This run uses the IHP SG13G2 PDK with a modified .lib file. The gates' delay, capacitance and power values were changed, so the results differ from those of the original IHP SG13G2. The other PDK files (.lef, .gds, wire RC) are unchanged.

[config.mk]
export PLATFORM = ihp-sg13g2
export DESIGN_NAME = gcd_sequencer_flat
export DESIGN_NICKNAME = d
export VERILOG_FILES = /design/src/rtl/gcd_if.sv /design/src/rtl/gcd_sequencer.sv /design/src/flat_wrapper.sv
export SDC_FILE = /design/constraint.sdc
export NUM_CORES = 1
export LEC_CHECK = 0
export ABC_AREA = 1
export BUFFER_PORTS_ARGS = -buffer_cell sg13g2_buf_2
export CORE_AREA = 20 20 127 130
export DETAILED_ROUTE_END_ITERATION = 12
export DIE_AREA = 0 0 147 150
export GPL_TIMING_DRIVEN = 0
export LIB_FILES = /design/modified/sg13g2_stdcell_typ_1p20V_25C.lib
export SETUP_SLACK_MARGIN = 0.5
export SLEW_MARGIN = 25
export SYNTH_ARGS = -nofsm -noshare
export SYNTH_HDL_FRONTEND = slang
export SYNTH_SLANG_ARGS = --single-unit
[constraint.sdc]
create_clock -name clock -period 1.85 [get_ports clock]
set_input_delay 0.0925 -clock clock [delete_from_list [all_inputs] [get_ports clock]]
set_output_delay 0.0925 -clock clock [all_outputs]
set_load 0.05 [all_outputs]
[src/rtl/gcd_if.sv]
// Operator/front-panel bundle for the subtractive GCD sequencer.
// The operator side drives Enter/Minput; the sequencer side drives the result and status.
interface gcd_if #(
  parameter int W = 8
);
  logic         Enter;
  logic [W-1:0] Minput;
  logic         Halt;
  logic [W-1:0] Moutput;
  logic         Busy;
  logic [W-1:0] IterCount;
  logic [3:0]   DisplayState;

  modport master (
    output Enter, Minput,
    input  Halt, Moutput, Busy, IterCount, DisplayState
  );

  modport slave (
    input  Enter, Minput,
    output Halt, Moutput, Busy, IterCount, DisplayState
  );
endinterface

[src/rtl/gcd_sequencer.sv]
// Subtractive GCD controller: captures two operands on Enter presses, runs the
// subtract loop one step per clock and reports the result with front-panel status.
module gcd_sequencer #(
  parameter int W        = 8,
  parameter int MAX_ITER = 255
) (
  input  logic clock,
  input  logic reset,
  gcd_if.slave bus
);

  // State encodings double as the DisplayState front-panel codes.
  typedef enum logic [3:0] {
    IDLE  = 4'h0,
    WAITY = 4'h1,
    RUN   = 4'h2,
    DONE  = 4'h3,
    ERR   = 4'hF
  } state_t;

  localparam logic [W-1:0] ZERO_C     = {W{1'b0}};
  localparam logic [W-1:0] ONE_C      = {{(W-1){1'b0}}, 1'b1};
  localparam logic [W-1:0] MAX_ITER_C = W'(MAX_ITER);

  state_t       state_r, state_s;
  logic [W-1:0] x_r, x_s;
  logic [W-1:0] y_r, y_s;
  logic [W-1:0] mout_r, mout_s;
  logic [W-1:0] iter_r, iter_s;
  logic         halt_r;
  logic         busy_r;
  logic         enter_q_r;
  logic         accept_s;

  // Next-state and datapath decisions for the sequencer.
  always_comb begin
    state_s  = state_r;
    x_s      = x_r;
    y_s      = y_r;
    mout_s   = mout_r;
    iter_s   = iter_r;
    accept_s = bus.Enter & ~enter_q_r;
    case (state_r)
      IDLE, DONE, ERR: begin
        if (accept_s) begin
          x_s     = bus.Minput;
          iter_s  = ZERO_C;
          state_s = WAITY;
        end else begin
          state_s = state_r;
        end
      end
      WAITY: begin
        if (accept_s) begin
          y_s     = bus.Minput;
          state_s = RUN;
        end else begin
          state_s = WAITY;
        end
      end
      RUN: begin
        // Terminating compares take priority over the iteration limit.
        if ((x_r == ZERO_C) || (y_r == ZERO_C)) begin
          mout_s  = x_r | y_r;
          state_s = DONE;
        end else if (x_r == y_r) begin
          mout_s  = x_r;
          state_s = DONE;
        end else if (iter_r == MAX_ITER_C) begin
          mout_s  = ZERO_C;
          state_s = ERR;
        end else if (x_r > y_r) begin
          x_s    = x_r - y_r;
          iter_s = iter_r + ONE_C;
        end else begin
          y_s    = y_r - x_r;
          iter_s = iter_r + ONE_C;
        end
      end
      default: begin
        state_s = IDLE;
      end
    endcase
  end

  // State, datapath and registered status outputs.
  always_ff @(posedge clock or negedge reset) begin
    if (!reset) begin
      state_r   <= IDLE;
      x_r       <= ZERO_C;
      y_r       <= ZERO_C;
      mout_r    <= ZERO_C;
      iter_r    <= ZERO_C;
      halt_r    <= 1'b0;
      busy_r    <= 1'b0;
      enter_q_r <= 1'b0;
    end else begin
      state_r   <= state_s;
      x_r       <= x_s;
      y_r       <= y_s;
      mout_r    <= mout_s;
      iter_r    <= iter_s;
      halt_r    <= (state_s == DONE) || (state_s == ERR);
      busy_r    <= (state_s == RUN);
      enter_q_r <= bus.Enter;
    end
  end

  assign bus.Halt         = halt_r;
  assign bus.Busy         = busy_r;
  assign bus.Moutput      = mout_r;
  assign bus.IterCount    = iter_r;
  assign bus.DisplayState = state_r;

endmodule

[src/flat_wrapper.sv]
// flat-port wrapper written by rule: the top's interface ports become plain ports
module gcd_sequencer_flat 
#(
  parameter int W        = 8,
  parameter int MAX_ITER = 255
)
  (clock, reset, bus_Enter, bus_Minput, bus_Halt, bus_Moutput, bus_Busy, bus_IterCount, bus_DisplayState);
  gcd_if #(.W(W)) bus_i ();
  input  logic clock;
  input  logic reset;
  input wire logic [$bits(bus_i.Enter)-1:0] bus_Enter;
  input wire logic [$bits(bus_i.Minput)-1:0] bus_Minput;
  output wire logic [$bits(bus_i.Halt)-1:0] bus_Halt;
  output wire logic [$bits(bus_i.Moutput)-1:0] bus_Moutput;
  output wire logic [$bits(bus_i.Busy)-1:0] bus_Busy;
  output wire logic [$bits(bus_i.IterCount)-1:0] bus_IterCount;
  output wire logic [$bits(bus_i.DisplayState)-1:0] bus_DisplayState;
  assign bus_i.Enter = bus_Enter;
  assign bus_i.Minput = bus_Minput;
  assign bus_Halt = bus_i.Halt;
  assign bus_Moutput = bus_i.Moutput;
  assign bus_Busy = bus_i.Busy;
  assign bus_IterCount = bus_i.IterCount;
  assign bus_DisplayState = bus_i.DisplayState;
  gcd_sequencer #(.W(W), .MAX_ITER(MAX_ITER)) u_core (.clock(clock), .reset(reset), .bus(bus_i));
endmodule
[ihp-sg13g2_excerpts/config.mk]
# From ihp-sg13g2/config.mk (excerpt)
# A value set with ?= is a default, which the design's own settings replace.
export DONT_USE_CELLS += \
sg13g2_lgcp_1 \
sg13g2_sighold \
sg13g2_slgcp_1 \
sg13g2_dfrbp_2
export IO_PLACER_V ?= Metal2
export IO_PLACER_H ?= Metal3
export CORE_MARGIN ?= 17.5
export PLACE_DENSITY ?= 0.65
export MIN_ROUTING_LAYER    ?= Metal2
export MAX_ROUTING_LAYER    ?= Metal5
[ihp-sg13g2_excerpts/tech.lef]
# From ihp-sg13g2/lef/sg13g2_tech.lef (excerpt)
LAYER Metal2
  TYPE ROUTING ;
  DIRECTION VERTICAL ;
  PITCH 0.48 ;
  WIDTH 0.20 ;
END Metal2
LAYER Metal3
  TYPE ROUTING ;
  DIRECTION HORIZONTAL ;
  PITCH 0.42 ;
  WIDTH 0.20 ;
END Metal3
LAYER Metal4
  TYPE ROUTING ;
  DIRECTION VERTICAL ;
  PITCH 0.48 ;
  WIDTH 0.20 ;
END Metal4
LAYER Metal5
  TYPE ROUTING ;
  DIRECTION HORIZONTAL ;
  PITCH 0.42 ;
  WIDTH 0.20 ;
END Metal5
# From ihp-sg13g2/lef/sg13g2_stdcell.lef (excerpt)
SITE CoreSite
  CLASS CORE ;
  SIZE 0.48 BY 3.78 ;
END CoreSite
[ihp-sg13g2_excerpts/setRC.tcl]
# From ihp-sg13g2/setRC.tcl (excerpt)
# kohm/um and pF/um, for estimates until the routed wires are extracted.
set_layer_rc -layer Metal2 -resistance 2.53519E-03 -capacitance 1.69121E-04
set_layer_rc -layer Metal3 -resistance 1.54329E-03 -capacitance 1.82832E-04
set_layer_rc -layer Metal4 -resistance 6.31424E-04 -capacitance 1.66454E-04
set_layer_rc -layer Metal5 -resistance 6.84051E-04 -capacitance 8.57431E-05
set_wire_rc -signal -resistance 2.07259E-03 -capacitance 1.73072E-04
set_wire_rc -clock -resistance 2.48603E-03 -capacitance 1.44812E-04
[ihp-sg13g2_excerpts/modified/cells.lib]
/* modified .lib: these are not the original PDK's values */
/* An excerpt, not the whole library; the values are the modified ones that the flow read. Cells:
   for some kinds of gate, the type with the most instances after synthesis of run 1. It also covers
   part of the worst setup path after layout of run 1. Some of that path's arcs have their delay
   table, with only the index points near the path's slews and loads. Further tables are examples,
   with their first few index points only. Other cells, attributes and tables are omitted. */
/* /design/modified/sg13g2_stdcell_typ_1p20V_25C.lib (modified) */
library (sg13g2_stdcell_typ_1p20V_25C) {
  delay_model : table_lookup;
  capacitive_load_unit (1,pf);
  leakage_power_unit : "1pW";
  time_unit : "1ns";
  voltage_unit : "1V";
  nom_voltage : 1.2;
  power_lut_template (POWER_7x7ds1) {
    variable_1 : input_transition_time;
    variable_2 : total_output_net_capacitance;
  }
  lu_table_template (TIMING_DELAY_7x7ds1) {
    variable_1 : input_net_transition;
    variable_2 : total_output_net_capacitance;
  }
  power_lut_template (passive_POWER_7x1ds1) {
    variable_1 : input_transition_time;
  }
  cell (sg13g2_a21oi_2) {
    area : 14.5152;
    cell_leakage_power : 352.577;
    pin (Y) {
      direction : "output";
      function : "!((A1*A2)+B1)";
      timing () {
        related_pin : "A1";
        timing_sense : negative_unate;
        timing_type : combinational;
        cell_rise (TIMING_DELAY_7x7ds1) {
          index_1 ("0.0186, 0.0966, 0.174");
          index_2 ("0.001, 0.0468, 0.078");
          values ( \
            "0.0768406, 0.321336, 0.484204", \
            "0.121136, 0.379607, 0.543303", \
            "0.144431, 0.428438, 0.594193" \
          );
        }
      }
    }
    pin (A1) {
      direction : "input";
      capacitance : 0.00494108;
      rise_capacitance : 0.00489439;
      fall_capacitance : 0.00498777;
    }
    pin (A2) {
      direction : "input";
      capacitance : 0.00516824;
      rise_capacitance : 0.00524566;
      fall_capacitance : 0.00509082;
    }
    pin (B1) {
      direction : "input";
      capacitance : 0.00479409;
      rise_capacitance : 0.0049144;
      fall_capacitance : 0.00467378;
    }
  }
  cell (sg13g2_and2_1) {
    area : 9.072;
    cell_leakage_power : 196.782;
    pin (X) {
      direction : "output";
      function : "(A*B)";
      timing () {
        related_pin : "A";
        timing_sense : positive_unate;
        timing_type : combinational;
        cell_rise (TIMING_DELAY_7x7ds1) {
          index_1 ("0.0186, 0.0966, 0.174");
          index_2 ("0.001, 0.0234");
          values ( \
            "0.0841978, 0.171554", \
            "0.125079, 0.213671", \
            "0.151906, 0.241548" \
          );
        }
      }
    }
    pin (A) {
      direction : "input";
      capacitance : 0.00246628;
      rise_capacitance : 0.00246804;
      fall_capacitance : 0.00246452;
    }
    pin (B) {
      direction : "input";
      capacitance : 0.00246004;
      rise_capacitance : 0.00251181;
      fall_capacitance : 0.00240826;
    }
  }
  cell (sg13g2_buf_1) {
    area : 7.2576;
    cell_leakage_power : 91.5631;
    pin (X) {
      direction : "output";
      function : "A";
      timing () {
        related_pin : "A";
        timing_sense : positive_unate;
        timing_type : combinational;
        cell_fall (TIMING_DELAY_7x7ds1) {
          index_1 ("0.0186, 0.0966");
          index_2 ("0.001, 0.0234, 0.039");
          values ( \
            "0.092222, 0.188809, 0.249855", \
            "0.149592, 0.248738, 0.309899" \
          );
        }
      }
    }
    pin (A) {
      direction : "input";
      capacitance : 0.0026029;
      rise_capacitance : 0.00263664;
      fall_capacitance : 0.00256916;
    }
  }
  cell (sg13g2_dfrbpq_1) {
    area : 48.9888;
    cell_leakage_power : 561.568;
    pin (Q) {
      direction : "output";
      function : "IQ";
    }
    pin (CLK) {
      direction : "input";
      capacitance : 0.00276968;
      rise_capacitance : 0.00296935;
      fall_capacitance : 0.00253673;
      internal_power () {
        rise_power (passive_POWER_7x1ds1) {
          index_1 ("0.0186, 0.0966, 0.174");
          values ( \
            "0.00927931, 0.00895482, 0.008977" \
          );
        }
      }
    }
    pin (D) {
      direction : "input";
      capacitance : 0.00141962;
      rise_capacitance : 0.00140953;
      fall_capacitance : 0.00142972;
    }
    pin (RESET_B) {
      direction : "input";
      capacitance : 0.00508666;
      rise_capacitance : 0.00509659;
      fall_capacitance : 0.00507838;
    }
    ff (IQ,IQN) {
      clear : "RESET_B'";
      clocked_on : "CLK";
      next_state : "D";
    }
  }
  cell (sg13g2_dfrbpq_2) {
    area : 50.8032;
    pin (Q) {
      direction : "output";
      function : "IQ";
      timing () {
        related_pin : "CLK";
        timing_sense : non_unate;
        timing_type : rising_edge;
        cell_rise (TIMING_DELAY_7x7ds1) {
          index_1 ("0.0186, 0.0966, 0.174");
          index_2 ("0.001, 0.0468");
          values ( \
            "0.244519, 0.349298", \
            "0.299341, 0.404106", \
            "0.336844, 0.441586" \
          );
        }
      }
    }
    pin (CLK) {
      direction : "input";
      capacitance : 0.00277906;
      rise_capacitance : 0.00297907;
      fall_capacitance : 0.00254571;
    }
    pin (D) {
      direction : "input";
      capacitance : 0.00142328;
      rise_capacitance : 0.00141333;
      fall_capacitance : 0.00143324;
    }
    pin (RESET_B) {
      direction : "input";
      capacitance : 0.00513072;
      rise_capacitance : 0.00514108;
      fall_capacitance : 0.00512209;
    }
    ff (IQ,IQN) {
      clear : "RESET_B'";
      clocked_on : "CLK";
      next_state : "D";
    }
  }
  cell (sg13g2_inv_1) {
    area : 5.4432;
    cell_leakage_power : 54.1828;
    pin (Y) {
      direction : "output";
      function : "!(A)";
    }
    pin (A) {
      direction : "input";
      capacitance : 0.0030395;
      rise_capacitance : 0.00309435;
      fall_capacitance : 0.00298465;
    }
  }
  cell (sg13g2_inv_2) {
    area : 7.2576;
    pin (Y) {
      direction : "output";
      function : "!(A)";
      timing () {
        related_pin : "A";
        timing_sense : negative_unate;
        timing_type : combinational;
        cell_fall (TIMING_DELAY_7x7ds1) {
          index_1 ("0.0186, 0.0966, 0.174");
          index_2 ("0.001, 0.0468, 0.078");
          values ( \
            "0.0197252, 0.0817003, 0.121018", \
            "0.0390086, 0.133664, 0.176746", \
            "0.0489769, 0.172357, 0.222998" \
          );
        }
      }
    }
    pin (A) {
      direction : "input";
      capacitance : 0.00601537;
      rise_capacitance : 0.00612298;
      fall_capacitance : 0.00590775;
    }
  }
  cell (sg13g2_nand2_1) {
    area : 7.2576;
    cell_leakage_power : 62.5591;
    pin (Y) {
      direction : "output";
      function : "!(A*B)";
      timing () {
        related_pin : "A";
        timing_sense : negative_unate;
        timing_type : combinational;
        cell_rise (TIMING_DELAY_7x7ds1) {
          index_1 ("0.0186, 0.0966, 0.174");
          index_2 ("0.001, 0.0234, 0.039");
          values ( \
            "0.0318052, 0.121604, 0.182134", \
            "0.0611878, 0.181318, 0.244007", \
            "0.075851, 0.228631, 0.298808" \
          );
        }
      }
      internal_power () {
        related_pin : "B";
        rise_power (POWER_7x7ds1) {
          index_1 ("0.0186, 0.0966");
          index_2 ("0.001, 0.0234");
          values ( \
            "0.00164961, 0.00177438", \
            "0.0015206, 0.00165926" \
          );
        }
      }
    }
    pin (A) {
      direction : "input";
      capacitance : 0.00239532;
      rise_capacitance : 0.00242994;
      fall_capacitance : 0.0023607;
    }
    pin (B) {
      direction : "input";
      capacitance : 0.00247184;
      rise_capacitance : 0.0025697;
      fall_capacitance : 0.00237397;
    }
  }
  cell (sg13g2_nor2_1) {
    area : 7.2576;
    cell_leakage_power : 131.848;
    pin (Y) {
      direction : "output";
      function : "!(A+B)";
      timing () {
        related_pin : "A";
        timing_sense : negative_unate;
        timing_type : combinational;
        cell_rise (TIMING_DELAY_7x7ds1) {
          index_1 ("0.0186, 0.0966, 0.174");
          index_2 ("0.001, 0.0234");
          values ( \
            "0.0683751, 0.281855", \
            "0.106945, 0.332585", \
            "0.127903, 0.376849" \
          );
        }
      }
    }
    pin (A) {
      direction : "input";
      capacitance : 0.00349678;
      rise_capacitance : 0.00346401;
      fall_capacitance : 0.00352956;
    }
    pin (B) {
      direction : "input";
      capacitance : 0.00335692;
      rise_capacitance : 0.00344169;
      fall_capacitance : 0.00327214;
    }
  }
  cell (sg13g2_o21ai_1) {
    area : 9.072;
    cell_leakage_power : 112.71;
    pin (Y) {
      direction : "output";
      function : "!((A1+A2)*B1)";
      timing () {
        related_pin : "A2";
        timing_sense : negative_unate;
        timing_type : combinational;
        cell_rise (TIMING_DELAY_7x7ds1) {
          index_1 ("0.0186, 0.0966");
          index_2 ("0.001, 0.0234, 0.039");
          values ( \
            "0.068426, 0.253146, 0.378771", \
            "0.10284, 0.294831, 0.420868" \
          );
        }
      }
      internal_power () {
        related_pin : "B1";
        rise_power (POWER_7x7ds1) {
          index_1 ("0.0186, 0.0966");
          index_2 ("0.001, 0.0234, 0.039");
          values ( \
            "0.00127734, 0.0016647, 0.00165895", \
            "0.00116167, 0.00148667, 0.00151607" \
          );
        }
      }
    }
    pin (A1) {
      direction : "input";
      capacitance : 0.00256238;
      rise_capacitance : 0.00263278;
      fall_capacitance : 0.00249198;
    }
    pin (A2) {
      direction : "input";
      capacitance : 0.00253886;
      rise_capacitance : 0.00268093;
      fall_capacitance : 0.00239678;
    }
    pin (B1) {
      direction : "input";
      capacitance : 0.00243932;
      rise_capacitance : 0.00250771;
      fall_capacitance : 0.00237093;
    }
  }
  cell (sg13g2_xnor2_1) {
    area : 14.5152;
    cell_leakage_power : 301.889;
    pin (Y) {
      direction : "output";
      function : "!(A^B)";
      timing () {
        related_pin : "A";
        timing_sense : non_unate;
        timing_type : combinational;
        cell_rise (TIMING_DELAY_7x7ds1) {
          index_1 ("0.0186, 0.0966");
          index_2 ("0.001, 0.0234");
          values ( \
            "0.0864898, 0.2964", \
            "0.130281, 0.347547" \
          );
        }
      }
    }
    pin (A) {
      direction : "input";
      capacitance : 0.00460987;
      rise_capacitance : 0.00463708;
      fall_capacitance : 0.00458265;
    }
    pin (B) {
      direction : "input";
      capacitance : 0.00417241;
      rise_capacitance : 0.00418988;
      fall_capacitance : 0.00415495;
    }
  }
}
The following results are with the modified .lib, not the original.
; Cells and area after synthesis of run 1, for the excerpt's cell types
[synth_cell_usage]
columns = lib_cell, count, area_um2
row1 = nand2_1, 89, 645.9
row2 = inv_1, 65, 353.8
row3 = o21ai_1, 64, 580.6
row4 = dfrbpq_1, 38, 1861.6
row5 = xnor2_1, 7, 101.6
row6 = inv_2, 7, 50.8
row7 = buf_1, 5, 36.3
row8 = nor2_1, 5, 36.3
row9 = a21oi_2, 3, 43.5
row10 = and2_1, 1, 9.1
row11 = other types (13), 66, 709.3
row12 = all cells, 350, 4428.8

; Cell delays on the worst setup path of the routed design of run 1
; Extracted parasitics: loads include the wires, and delays are computed at the effective capacitance, not at the whole load.
[layout_path_start]
path_kind = register to register
launch_clk_at_ns = 0.4651
[layout_arcs]
columns = lib_cell, arc, edges, wire_delay_in_ns, input_slew_ns, fanout, load_pF, arc_delay_ns
row1 = dfrbpq_2, CLK to Q, rise to rise, 0.0000, 0.0892, 3, 0.0284, 0.3566
row2 = inv_2, A to Y, rise to fall, 0.0004, 0.1004, 2, 0.0102, 0.0588
row3 = buf_1, A to X, fall to fall, 0.0000, 0.0392, 1, 0.0038, 0.1195
row4 = buf_1, A to X, fall to fall, 0.0000, 0.0394, 1, 0.0056, 0.1276
row5 = buf_1, A to X, fall to fall, 0.0001, 0.0480, 1, 0.0035, 0.1249
row6 = buf_1, A to X, fall to fall, 0.0000, 0.0386, 1, 0.0054, 0.1258
row7 = buf_1, A to X, fall to fall, 0.0001, 0.0466, 1, 0.0100, 0.1517
row8 = buf_1, A to X, fall to fall, 0.0002, 0.0701, 1, 0.0072, 0.1573
row9 = buf_1, A to X, fall to fall, 0.0001, 0.0572, 1, 0.0042, 0.1346
row10 = buf_1, A to X, fall to fall, 0.0000, 0.0422, 1, 0.0036, 0.1211
row11 = buf_1, A to X, fall to fall, 0.0000, 0.0389, 1, 0.0050, 0.1244
row12 = buf_1, A to X, fall to fall, 0.0001, 0.0448, 1, 0.0055, 0.1309
row13 = buf_1, A to X, fall to fall, 0.0001, 0.0475, 1, 0.0046, 0.1292
row14 = buf_1, A to X, fall to fall, 0.0000, 0.0436, 1, 0.0039, 0.1232
row15 = o21ai_1, A2 to Y, fall to rise, 0.0000, 0.0401, 1, 0.0049, 0.1101
[layout_path_end]
arrival_ns = 2.5621
t_required_ns = 2.1286
slack_ns = -0.4335

The following results are with the modified .lib, not the original.
==> results.sh, run 1 <==
export IMPL_grt_max_degree=9
export IMPL_ys_types=23
export IMPL_place_congestion=0.471
export IMPL_tightest_slew_ns=0.432
export IMPL_max_clock_freq_ghz=0.438
export IMPL_synth_top_area_frac=0.420
export IMPL_critPathTopFamily="buffers and inverters"
export IMPL_n_tap_cell=0
export IMPL_vdd_drop_max_mv=5.73
export IMPL_r2r_slack_ns=-0.43
export IMPL_clockRootBuffer="buf_4"
export IMPL_routed_wl_mm=11.8
export IMPL_dr_pass1_iters=4
export IMPL_grt_pass1_wl_mm=17.1
export IMPL_cap_violations=0
export IMPL_grt_pass1_vias=2733
export IMPL_worstHoldEndpoint="u_core.y_r[7]$_DFFE_PN0P_"
export IMPL_drt_wirelength_per_cell_um=22.5
export IMPL_setup_viol=35
export IMPL_postSynthAreaPerCell_um2=12.7
export IMPL_die_width_um=147
export IMPL_ant_nets=0
export IMPL_slew_violations=0
export IMPL_ys_ff_latch=38
export IMPL_holdWs_ns=0.0457
export IMPL_drv_fanout=0
export IMPL_max_stage_delay_ns=0.36
export IMPL_antenna_found_initial=0
export IMPL_die_h_um=150
export IMPL_area_growth_pct=50.9
export IMPL_min_from="bus_Minput[7]"
export IMPL_power_uw=5060
export IMPL_yosysSeqAreaShare=0.420
export IMPL_start_kind="register"
export IMPL_synth_area_leader_cell="dfrbpq_1"
export IMPL_drive_above_1_share=0.365
export IMPL_rsz0062_at_grt="yes"
export IMPL_drt_iter0_markers=190
export IMPL_hold_depth=5
export IMPL_cp_required_ns=2.13
export IMPL_grt_usage=0.0701
export IMPL_coreArea_um2=11300
export IMPL_cts_tree="done"
export IMPL_clk_latency_ns=0.47
export IMPL_reg2reg_to="u_core.x_r[4]$_DFFE_PN0P_"
export IMPL_h_tree_depth=3
export IMPL_period_share=1.23
export IMPL_cp_max_fo=3
export IMPL_diodes=0
export IMPL_syn_nets=361
export IMPL_die_area_um2=22100
export IMPL_initial_core_util=0.393
export IMPL_viasPerCell=5.68
export IMPL_post_route_drc_count=0
export IMPL_ioPinCount=33
export IMPL_layout_nets=533
export IMPL_crit_arrival_ns=2.56
export IMPL_cts_max_path_buffers=2
export IMPL_cts_sinks=38
export IMPL_period_needed_ns=2.28
export IMPL_hp_class="input port to register"
export IMPL_failed_checks="negative setup slack"
export IMPL_cpMostUsedCell="buf_1"
export IMPL_status="complete, but fails checks"
export IMPL_ys_warn_count=1
export IMPL_synthTopCellsByArea="dfrbpq_1, nand2_1, o21ai_1, inv_1, nand2_2"
export IMPL_clock_skew_ns=0.0166
export IMPL_crit_buf_inv=13
export IMPL_worst_path_max_delay_cell="dfrbpq_2"
export IMPL_pwr_density_cell_nw_per_um2=756
export IMPL_num_rows=28
export IMPL_fin_ws_ns=-0.434
export IMPL_hold_violations=0
export IMPL_dp_hpwl_mm=7.43
export IMPL_syn_inst=350
export IMPL_startpoint="u_core.x_r[4]$_DFFE_PN0P_"
export IMPL_clkSlewWorstSetupHoldPaths_ns=0.09
export IMPL_synth_area_um2=4430
export IMPL_slew_headroom=0.828
export IMPL_worstSetupPathDepth=14
export IMPL_portBuffers=32
export IMPL_cts_buffers=9
export IMPL_reg2reg_depth=14
export IMPL_grt_ovfl_total=0
export IMPL_path_cells="inv_2 -> buf_1 -> buf_1 -> buf_1 -> buf_1 -> buf_1 -> buf_1 -> buf_1 -> buf_1 -> buf_1 -> buf_1 -> buf_1 -> buf_1 -> o21ai_1"
export IMPL_critPathCaptureType="register"
export IMPL_r2r_start="u_core.x_r[4]$_DFFE_PN0P_"
export IMPL_critPathKind="register to register"
export IMPL_num_vias=2990
export IMPL_power_leakage_uw=0.356
[sequential cells by signal (all words and copies together) (netlist names)]
name                     cells
u_core.bus.DisplayState      3
u_core.bus.Halt              1
u_core.bus.Moutput           8
u_core.x_r                   8
u_core.bus.Busy              1
u_core.bus.IterCount         8
u_core.y_r                   8
u_core.enter_q_r             1
[worst max-delay path by stage]
stage	slack (ns)	endpoint
global route	-0.60	u_core.x_r[4]$_DFFE_PN0P_
detailed placement	-1.04	u_core.x_r[5]$_DFFE_PN0P_
global placement	-0.64	u_core.x_r[3]$_DFFE_PN0P_
CTS	-0.29	u_core.bus.IterCount[2]$_DFFE_PN0P_
floorplan	-0.13	u_core.bus.IterCount[6]$_DFFE_PN0P_
finish	-0.43	u_core.x_r[4]$_DFFE_PN0P_
[through the flow]
| stage | setup TNS (ns) | area [um^2] | instances | setup slack, ns | utilization |
|---|---|---|---|---|---|
| after floorplan | -2.46 | 4470 | 350 | -0.125 | - |
| after detailed placement | -25.95 | 4860 | 396 | -1.04 | 0.431 |
| final | -11.86 | 6680 | 526 | -0.434 | 0.593 |
| after CTS | -7.97 | 6140 | 491 | -0.292 | 0.544 |
| after global placement | -18.67 | 4760 | 382 | -0.637 | 0.422 |
| after global routing | -16.61 | 6680 | 526 | -0.599 | 0.593 |
[kinds of logic (layout without fill, tap and decap cells)]
kind of cell	after synthesis	after routing	synth area share
xor gates and xnor gates	7	7	0.0229
AOI/OAI and AO/OA	72	72	0.152
DFF	38	38	0.420
buffers and inverters	83	259	0.123
and+or+nand+nor	150	150	0.281
[power by group]
group | internal (uW) | switching (uW)
Clock | 191 | 213
Sequential | 1310 | 174
Combinational | 1390 | 1780
Total | 2890 | 2170
[area by class of cell]
| type | count | area [um^2] |
|---|---|---|
| fill | 615 | 4590 |
| multi-input combinational | 229 | 2220 |
| clock buffer | 15 | 178 |
| inverter | 75 | 488 |
| buffer | 8 | 185 |
| timing repair buffer | 161 | 1710 |
| sequential | 38 | 1900 |
[worst register-to-register path: stages, from the launching register on]
cell and delay (ns):
dfrbpq_2 0.36, inv_2 0.06, buf_1 0.12, buf_1 0.13, buf_1 0.12, buf_1 0.13
buf_1 0.15, buf_1 0.16, buf_1 0.13, buf_1 0.12, buf_1 0.12, buf_1 0.13
buf_1 0.13, buf_1 0.12, o21ai_1 0.11
[routing by layer]
layer | global-route usage | routed length (um) | part of all wire | vias to the layer above
Metal5 | 0 | 0 | 0 | -
Metal4 | 0 | 825 | 0.070 | 0
Metal3 | 0.101 | 4830 | 0.41 | 139
Metal2 | 0.192 | 6160 | 0.52 | 1374
Metal1 | - | - | - | 1477
[layout by cell type (no fill, tap or decap)]
cell type and count:
inv_4 6, buf_4 13, nor2_2 8, dlygate4sd3_1 7, dfrbpq_1 16, nand2b_1 6, buf_2 36, inv_8 1
nand2_1 48, buf_16 7, o21ai_1 64, xnor2_1 7, nor2b_1 1, nand4_1 5, buf_1 106, a21oi_2 4
a21oi_1 1, nor3_2 1, inv_2 19, dfrbpq_2 22, inv_1 49, nand3_1 18, a22oi_1 3, nor4_1 2
and2_1 1, buf_8 15, nand2_2 57, nand2b_2 1, nor4_2 2
[Yosys cell counts, drive strengths merged]
library cell	number
nor2	8
nand2	105
nand2b	7
a21oi	5
dfrbpq	38
a22oi	3
nor2b	1
nor4	4
and2	1
nor3	1
o21ai	64
xnor2	7
buf	8
nand3	18
inv	75
nand4	5
[timing repair]
action / in CTS / in global routing
pin swaps: 29 / 36
endpoints found under the hold margin: 10 / 0
setup endpoints to repair: 38 / 41
resized for setup: 86 / 51
setup buffers: 73 / 35
hold buffers: 7 / 0
No activity file was read; power rests on OpenSTA's default activity.
==> run 2, diff against run 1 <==
Settings changed: CELL_PAD_IN_SITES_DETAIL_PLACEMENT from default to 0, CELL_PAD_IN_SITES_GLOBAL_PLACEMENT from default to 1, PLACE_DENSITY_LB_ADDON from default to 0.1.
The following results are with the modified .lib, not the original.
==> run 2 against run 1 <==
Compared with the run above: the run still ends with negative setup slack unresolved; via count fell by 8.8%; clock skew rose by 0.0028 ns; combinational power fell by 3%; sequential power barely moved; global-route usage barely moved; cell count fell by 2.5%; sequential share of layout area rose by 0.65 points; worst hold slack improved by 0.0054 ns; largest cell class unchanged; highest routed layer unchanged; critical path type unchanged.
==> results.sh, run 2 (synthesized netlist as in run 1, its figures left out) <==
export IMPL_status="complete, but fails checks"
export IMPL_failed_checks="negative setup slack"
export IMPL_die_width_um=147
export IMPL_cp_max_fo=3
export IMPL_startpoint="u_core.y_r[3]$_DFFE_PN0P_"
export IMPL_critPathTopFamily="buffers and inverters"
export IMPL_n_tap_cell=0
export IMPL_coreArea_um2=11300
export IMPL_cts_tree="done"
export IMPL_finalNonFillerCells=513
export IMPL_layout_common_cells="buf_1, o21ai_1, nand2_1, inv_1, nand2_2"
export IMPL_critPathKind="register to register"
export IMPL_pwr_density_cell_nw_per_um2=763
export IMPL_initial_core_util=0.393
export IMPL_max_stage_delay_ns=0.36
export IMPL_clkSlewWorstSetupHoldPaths_ns=0.09
export IMPL_grt_pass1_wl_mm=17.1
export IMPL_h_tree_depth=3
export IMPL_power_leakage_uw=0.356
export IMPL_power_frac_comb=0.615
export IMPL_post_route_drc_count=0
export IMPL_clock_skew_ns=0.0194
export IMPL_grt_ovfl_total=0
export IMPL_hp_class="input port to register"
export IMPL_grt_pass1_vias=2711
export IMPL_rsz0062_at_grt="yes"
export IMPL_wl_metal3_mm=5.02
export IMPL_dp_cells=396
export IMPL_fin_ws_ns=-0.555
export IMPL_die_h_um=150
export IMPL_p_sw_uw=2140
export IMPL_r2r_slack_ns=-0.55
export IMPL_grt_usage=0.0702
export IMPL_num_vias=2728
export IMPL_cpMostUsedCell="buf_1"
export IMPL_die_area_um2=22100
export IMPL_power_uw=4990
export IMPL_period_needed_ns=2.40
export IMPL_period_share=1.30
export IMPL_clkPwrFrac=0.082
export IMPL_fillCellCount=668
export IMPL_portBuffers=32
export IMPL_tightest_slew_ns=0.438
export IMPL_drt_iter0_markers=155
export IMPL_viasPerCell=5.32
export IMPL_switching_share=0.429
export IMPL_path_cells="inv_4 -> buf_1 -> buf_1 -> buf_1 -> buf_1 -> buf_1 -> buf_1 -> buf_1 -> buf_1 -> buf_1 -> buf_1 -> buf_1 -> o21ai_1 -> inv_1 -> o21ai_1"
export IMPL_cts_buffers=9
export IMPL_vdd_drop_max_mv=14.2
export IMPL_num_rows=28
export IMPL_reg2reg_depth=15
export IMPL_p_int_uw=2850
export IMPL_dr_pass1_iters=4
export IMPL_grt_max_degree=9
export IMPL_crit_end="u_core.bus.Moutput[3]$_DFFE_PN0P_"
export IMPL_hold_violations=0
export IMPL_drive_above_1_share=0.353
export IMPL_start_kind="register"
export IMPL_multi_input_comb_area_um2=2190
export IMPL_reg2reg_to="u_core.bus.Moutput[3]$_DFFE_PN0P_"
export IMPL_seq_area_um2=1900
export IMPL_cp_required_ns=2.10
export IMPL_area_growth_pct=47.6
export IMPL_drt_wirelength_per_cell_um=22.0
export IMPL_r2r_start="u_core.y_r[3]$_DFFE_PN0P_"
export IMPL_slew_violations=0
export IMPL_slew_headroom=0.825
export IMPL_max_clock_freq_ghz=0.416
export IMPL_seq_power_share=0.303
export IMPL_worst_path_max_delay_cell="dfrbpq_2"
export IMPL_setup_viol=34
export IMPL_clk_latency_ns=0.46
export IMPL_cap_violations=0
export IMPL_cts_sinks=38
export IMPL_crit_buf_inv=13
export IMPL_metal2Wirelength_mm=5.87
export IMPL_diodes=0
export IMPL_crit_arrival_ns=2.66
export IMPL_drv_fanout=0
export IMPL_ioPinCount=33
export IMPL_clockRootBuffer="buf_4"
export IMPL_worstSetupPathDepth=15
export IMPL_critPathCaptureType="register"
export IMPL_cts_max_path_buffers=2
export IMPL_routed_wl_mm=11.3
export IMPL_layout_nets=519
export IMPL_antenna_found_initial=0
export IMPL_layout_commonest_cell="buf_1"
export IMPL_dp_hpwl_mm=7.62
export IMPL_top_layer="Metal4"
export IMPL_dr_wl_metal4_um=375
export IMPL_place_congestion=0.474
export IMPL_ant_nets=0
-- run 2: routing by layer --
metal | GRT usage | vias to the layer above
Metal5 | 0 | -
Metal4 | 0.00129 | 0
Metal3 | 0.112 | 69
Metal2 | 0.176 | 1211
Metal1 | - | 1448
-- run 2: final cells by class --
type / count / share of cell area
buffer: 8 / 0.0350
clock buffer: 16 / 0.0283
inverter: 75 / 0.0752
multi-input combinational: 229 / 0.335
sequential: 38 / 0.291
timing repair buffer: 147 / 0.235
-- run 2: worst min path at each step --
stage / start / to / slack, ns / cells past startpoint
after global placement: bus_Enter / u_core.enter_q_r$_DFF_PN0_ / 0.26 / 1
after CTS: bus_Minput[2] / u_core.x_r[2]$_DFFE_PN0P_ / 0.002 / 5
after global routing: bus_Minput[7] / u_core.y_r[7]$_DFFE_PN0P_ / 0.04 / 5
final: bus_Minput[7] / u_core.y_r[7]$_DFFE_PN0P_ / 0.05 / 5
after floorplan: bus_Enter / u_core.enter_q_r$_DFF_PN0_ / 0.14 / 0
after detailed placement: bus_Enter / u_core.enter_q_r$_DFF_PN0_ / 0.26 / 1
-- run 2: power groups by stage --
stage                     clock [uW]  combinational (uW)  sequential, uW
final                            410                3070            1510
after global routing             455                3340            1540
after CTS                        425                2780            1490
after detailed placement           0                1960            1460
after global placement             0                1910            1460
after floorplan                    0                1250            1600
-- run 2: through the flow --
stage / hold WS, ns / setup slack, ns / util / setup TNS [ns] / instance area, um^2
2_1_floorplan: 0.140 / -0.125 / - / -2.46 / 4470
3_3_place_gp: 0.256 / -0.716 / 0.422 / -22.02 / 4760
3_5_place_dp: 0.259 / -1.08 / 0.431 / -27.98 / 4860
4_1_cts: 0.00244 / -0.397 / 0.553 / -10.02 / 6230
5_1_grt: 0.0437 / -0.724 / 0.579 / -18.05 / 6540
6_report: 0.0511 / -0.555 / 0.579 / -13.02 / 6540
-- run 2: what timing repair did --
action                                  in CTS  in global routing
hold buffers                                 7                  1
setup buffers                               76                 17
gates cloned                                 0                  0
endpoints found under the setup margin      45                 55
resized for setup                           96                 29
pin swaps                                   36                 25
endpoints found under the hold margin        9                  1
-- run 2: worst reg2reg max path: stages, from the launching register on --
cell	delay, ns
dfrbpq_2	0.36
inv_4	0.05
buf_1	0.12
buf_1	0.14
buf_1	0.14
buf_1	0.13
buf_1	0.14
buf_1	0.14
buf_1	0.13
buf_1	0.12
buf_1	0.13
buf_1	0.13
buf_1	0.14
o21ai_1	0.17
inv_1	0.07
o21ai_1	0.10
==> run 3, diff against run 2 <==
Settings changed: HOLD_SLACK_MARGIN from default to 0.08, SLEW_MARGIN 25 to default.
The following results are with the modified .lib, not the original.
==> run 3 against run 2 <==
Compared with the run above: worst hold slack better by 0.14 ns; core utilization grew 0.14 points; die area did not move; the flow still finishes with violations (negative setup slack).
==> results.sh, run 3 (synthesized netlist as in run 1, its figures left out) <==
export IMPL_drv_fanout=0
export IMPL_failed_checks="negative setup slack"
export IMPL_cp_max_fo=3
export IMPL_viasPerCell=5.32
export IMPL_diodes=0
export IMPL_hold_violations=0
export IMPL_routed_wl_mm=11.3
export IMPL_max_clock_freq_ghz=0.415
export IMPL_antenna_found_initial=0
export IMPL_clockRootBuffer="buf_4"
export IMPL_cts_tree="done"
export IMPL_num_rows=28
export IMPL_grt_max_degree=9
export IMPL_num_vias=2736
export IMPL_drt_iter0_markers=143
export IMPL_fin_ws_ns=-0.560
export IMPL_post_route_drc_count=0
export IMPL_dp_cells=396
export IMPL_dr_pass1_iters=4
export IMPL_finalNonFillerCells=514
export IMPL_critPathKind="register to register"
export IMPL_drive_above_1_share=0.352
export IMPL_setup_tns_ns=-12.55
export IMPL_rsz0062_at_grt="yes"
export IMPL_initial_core_util=0.393
export IMPL_grt_pass1_vias=2717
export IMPL_slew_headroom=0.823
export IMPL_cts_sinks=38
export IMPL_die_h_um=150
export IMPL_ioPinCount=33
export IMPL_slew_violations=0
export IMPL_h_tree_depth=3
export IMPL_grt_usage=0.0702
export IMPL_n_tap_cell=0
export IMPL_dp_hpwl_mm=7.62
export IMPL_coreArea_um2=11300
export IMPL_area_growth_pct=47.9
export IMPL_clock_skew_ns=0.0193
export IMPL_drt_wirelength_per_cell_um=21.9
export IMPL_portBuffers=32
export IMPL_grt_pass1_wl_mm=17.1
export IMPL_start_kind="register"
export IMPL_ant_nets=0
export IMPL_layout_common_cells="buf_1, o21ai_1, nand2_1, inv_1, nand2_2"
export IMPL_period_share=1.30
export IMPL_clkSlewWorstSetupHoldPaths_ns=0.09
export IMPL_status="complete, but fails checks"
export IMPL_cts_buffers=9
export IMPL_hp_class="input port to asynchronous set/reset pin"
export IMPL_dpl_worst_slack_ns=-1.08
export IMPL_critPathCaptureType="register"
export IMPL_tightest_slew_ns=0.445
export IMPL_cap_violations=0
export IMPL_die_area_um2=22100
export IMPL_holdWs_ns=0.187
export IMPL_power_leakage_uw=0.356
export IMPL_layout_nets=520
export IMPL_setup_viol=33
export IMPL_vdd_drop_max_mv=14.2
export IMPL_pwr_density_cell_nw_per_um2=759
export IMPL_place_congestion=0.474
export IMPL_layout_commonest_cell="buf_1"
export IMPL_period_needed_ns=2.41
export IMPL_die_width_um=147
export IMPL_cts_max_path_buffers=2
export IMPL_cp_required_ns=2.10
export IMPL_clk_latency_ns=0.46
export IMPL_crit_arrival_ns=2.66
export IMPL_grt_ovfl_total=0
run 3: changes by cell type in the layout (fill, tap and decap cells not counted), sizes merged:
cell | before | now
dlygate4sd3 | 8 | 9
run 3: worst paths after layout:
path                                              startpoint  cells after the start  slack [ns]                                   end
hold reg to reg            u_core.bus.Moutput[2]$_DFFE_PN0P_                      2        0.43     u_core.bus.Moutput[2]$_DFFE_PN0P_
setup reg to reg                   u_core.y_r[3]$_DFFE_PN0P_                     15       -0.56     u_core.bus.Moutput[3]$_DFFE_PN0P_
max in group asynchronous                              reset                      4        0.64     u_core.bus.Moutput[3]$_DFFE_PN0P_
setup / recovery                   u_core.y_r[3]$_DFFE_PN0P_                     15       -0.56     u_core.bus.Moutput[3]$_DFFE_PN0P_
hold / removal                                         reset                      2        0.19             u_core.y_r[1]$_DFFE_PN0P_
min in group clock                                 bus_Enter                      4        0.20  u_core.bus.DisplayState[0]$_DFF_PN0_
run 3: report_power, final:
part	switching [uW]	total, uW	internal, uW
Clock	214	410	196
Combinational	1710	3050	1340
Sequential	200	1510	1310
Total	2120	4970	2850
run 3: what timing repair did:
item / 4_1_cts / 5_1_grt
setup endpoints to repair: 45 / 55
hold buffers: 9 / 0
gates resized for setup: 96 / 29
pin swaps: 36 / 25
hold endpoints to repair: 16 / 0
setup buffers: 76 / 17
run 3: critical path, stage by stage, from the launching register on:
cell      delay, ns
dfrbpq_2       0.36
inv_4          0.05
buf_1          0.12
buf_1          0.14
buf_1          0.14
buf_1          0.13
buf_1          0.14
buf_1          0.14
buf_1          0.13
buf_1          0.12
buf_1          0.13
buf_1          0.13
buf_1          0.15
o21ai_1        0.17
inv_1          0.07
o21ai_1        0.10
run 3: routing by layer:
layer   global-route usage  vias up  part of all wire  wire length [um]
Metal1                   -     1450                 -                 -
Metal2               0.176     1208              0.52              5800
Metal3               0.112       78              0.45              5040
Metal5                   0        -                 0                 0
Metal4             0.00129        0             0.037               412
run 3: stage by stage:
| step | cell area, um^2 | total power (uW) | util |
|---|---|---|---|
| final | 6550 | 4970 | 0.581 |
| after global routing | 6550 | 5340 | 0.581 |
| after CTS | 6270 | 4700 | 0.556 |
| after detailed placement | 4860 | 3430 | 0.431 |
| after global placement | 4760 | 3380 | 0.422 |
| after floorplan | 4470 | 2850 | - |
run 3: area by class of cell:
type / instances / area (um^2)
Buffer: 8 / 229
Clock buffer: 16 / 185
Fill cell: 666 / 4730
Inverter: 75 / 492
Multi-Input combinational cell: 229 / 2190
Sequential cell: 38 / 1900
Timing Repair Buffer: 148 / 1550
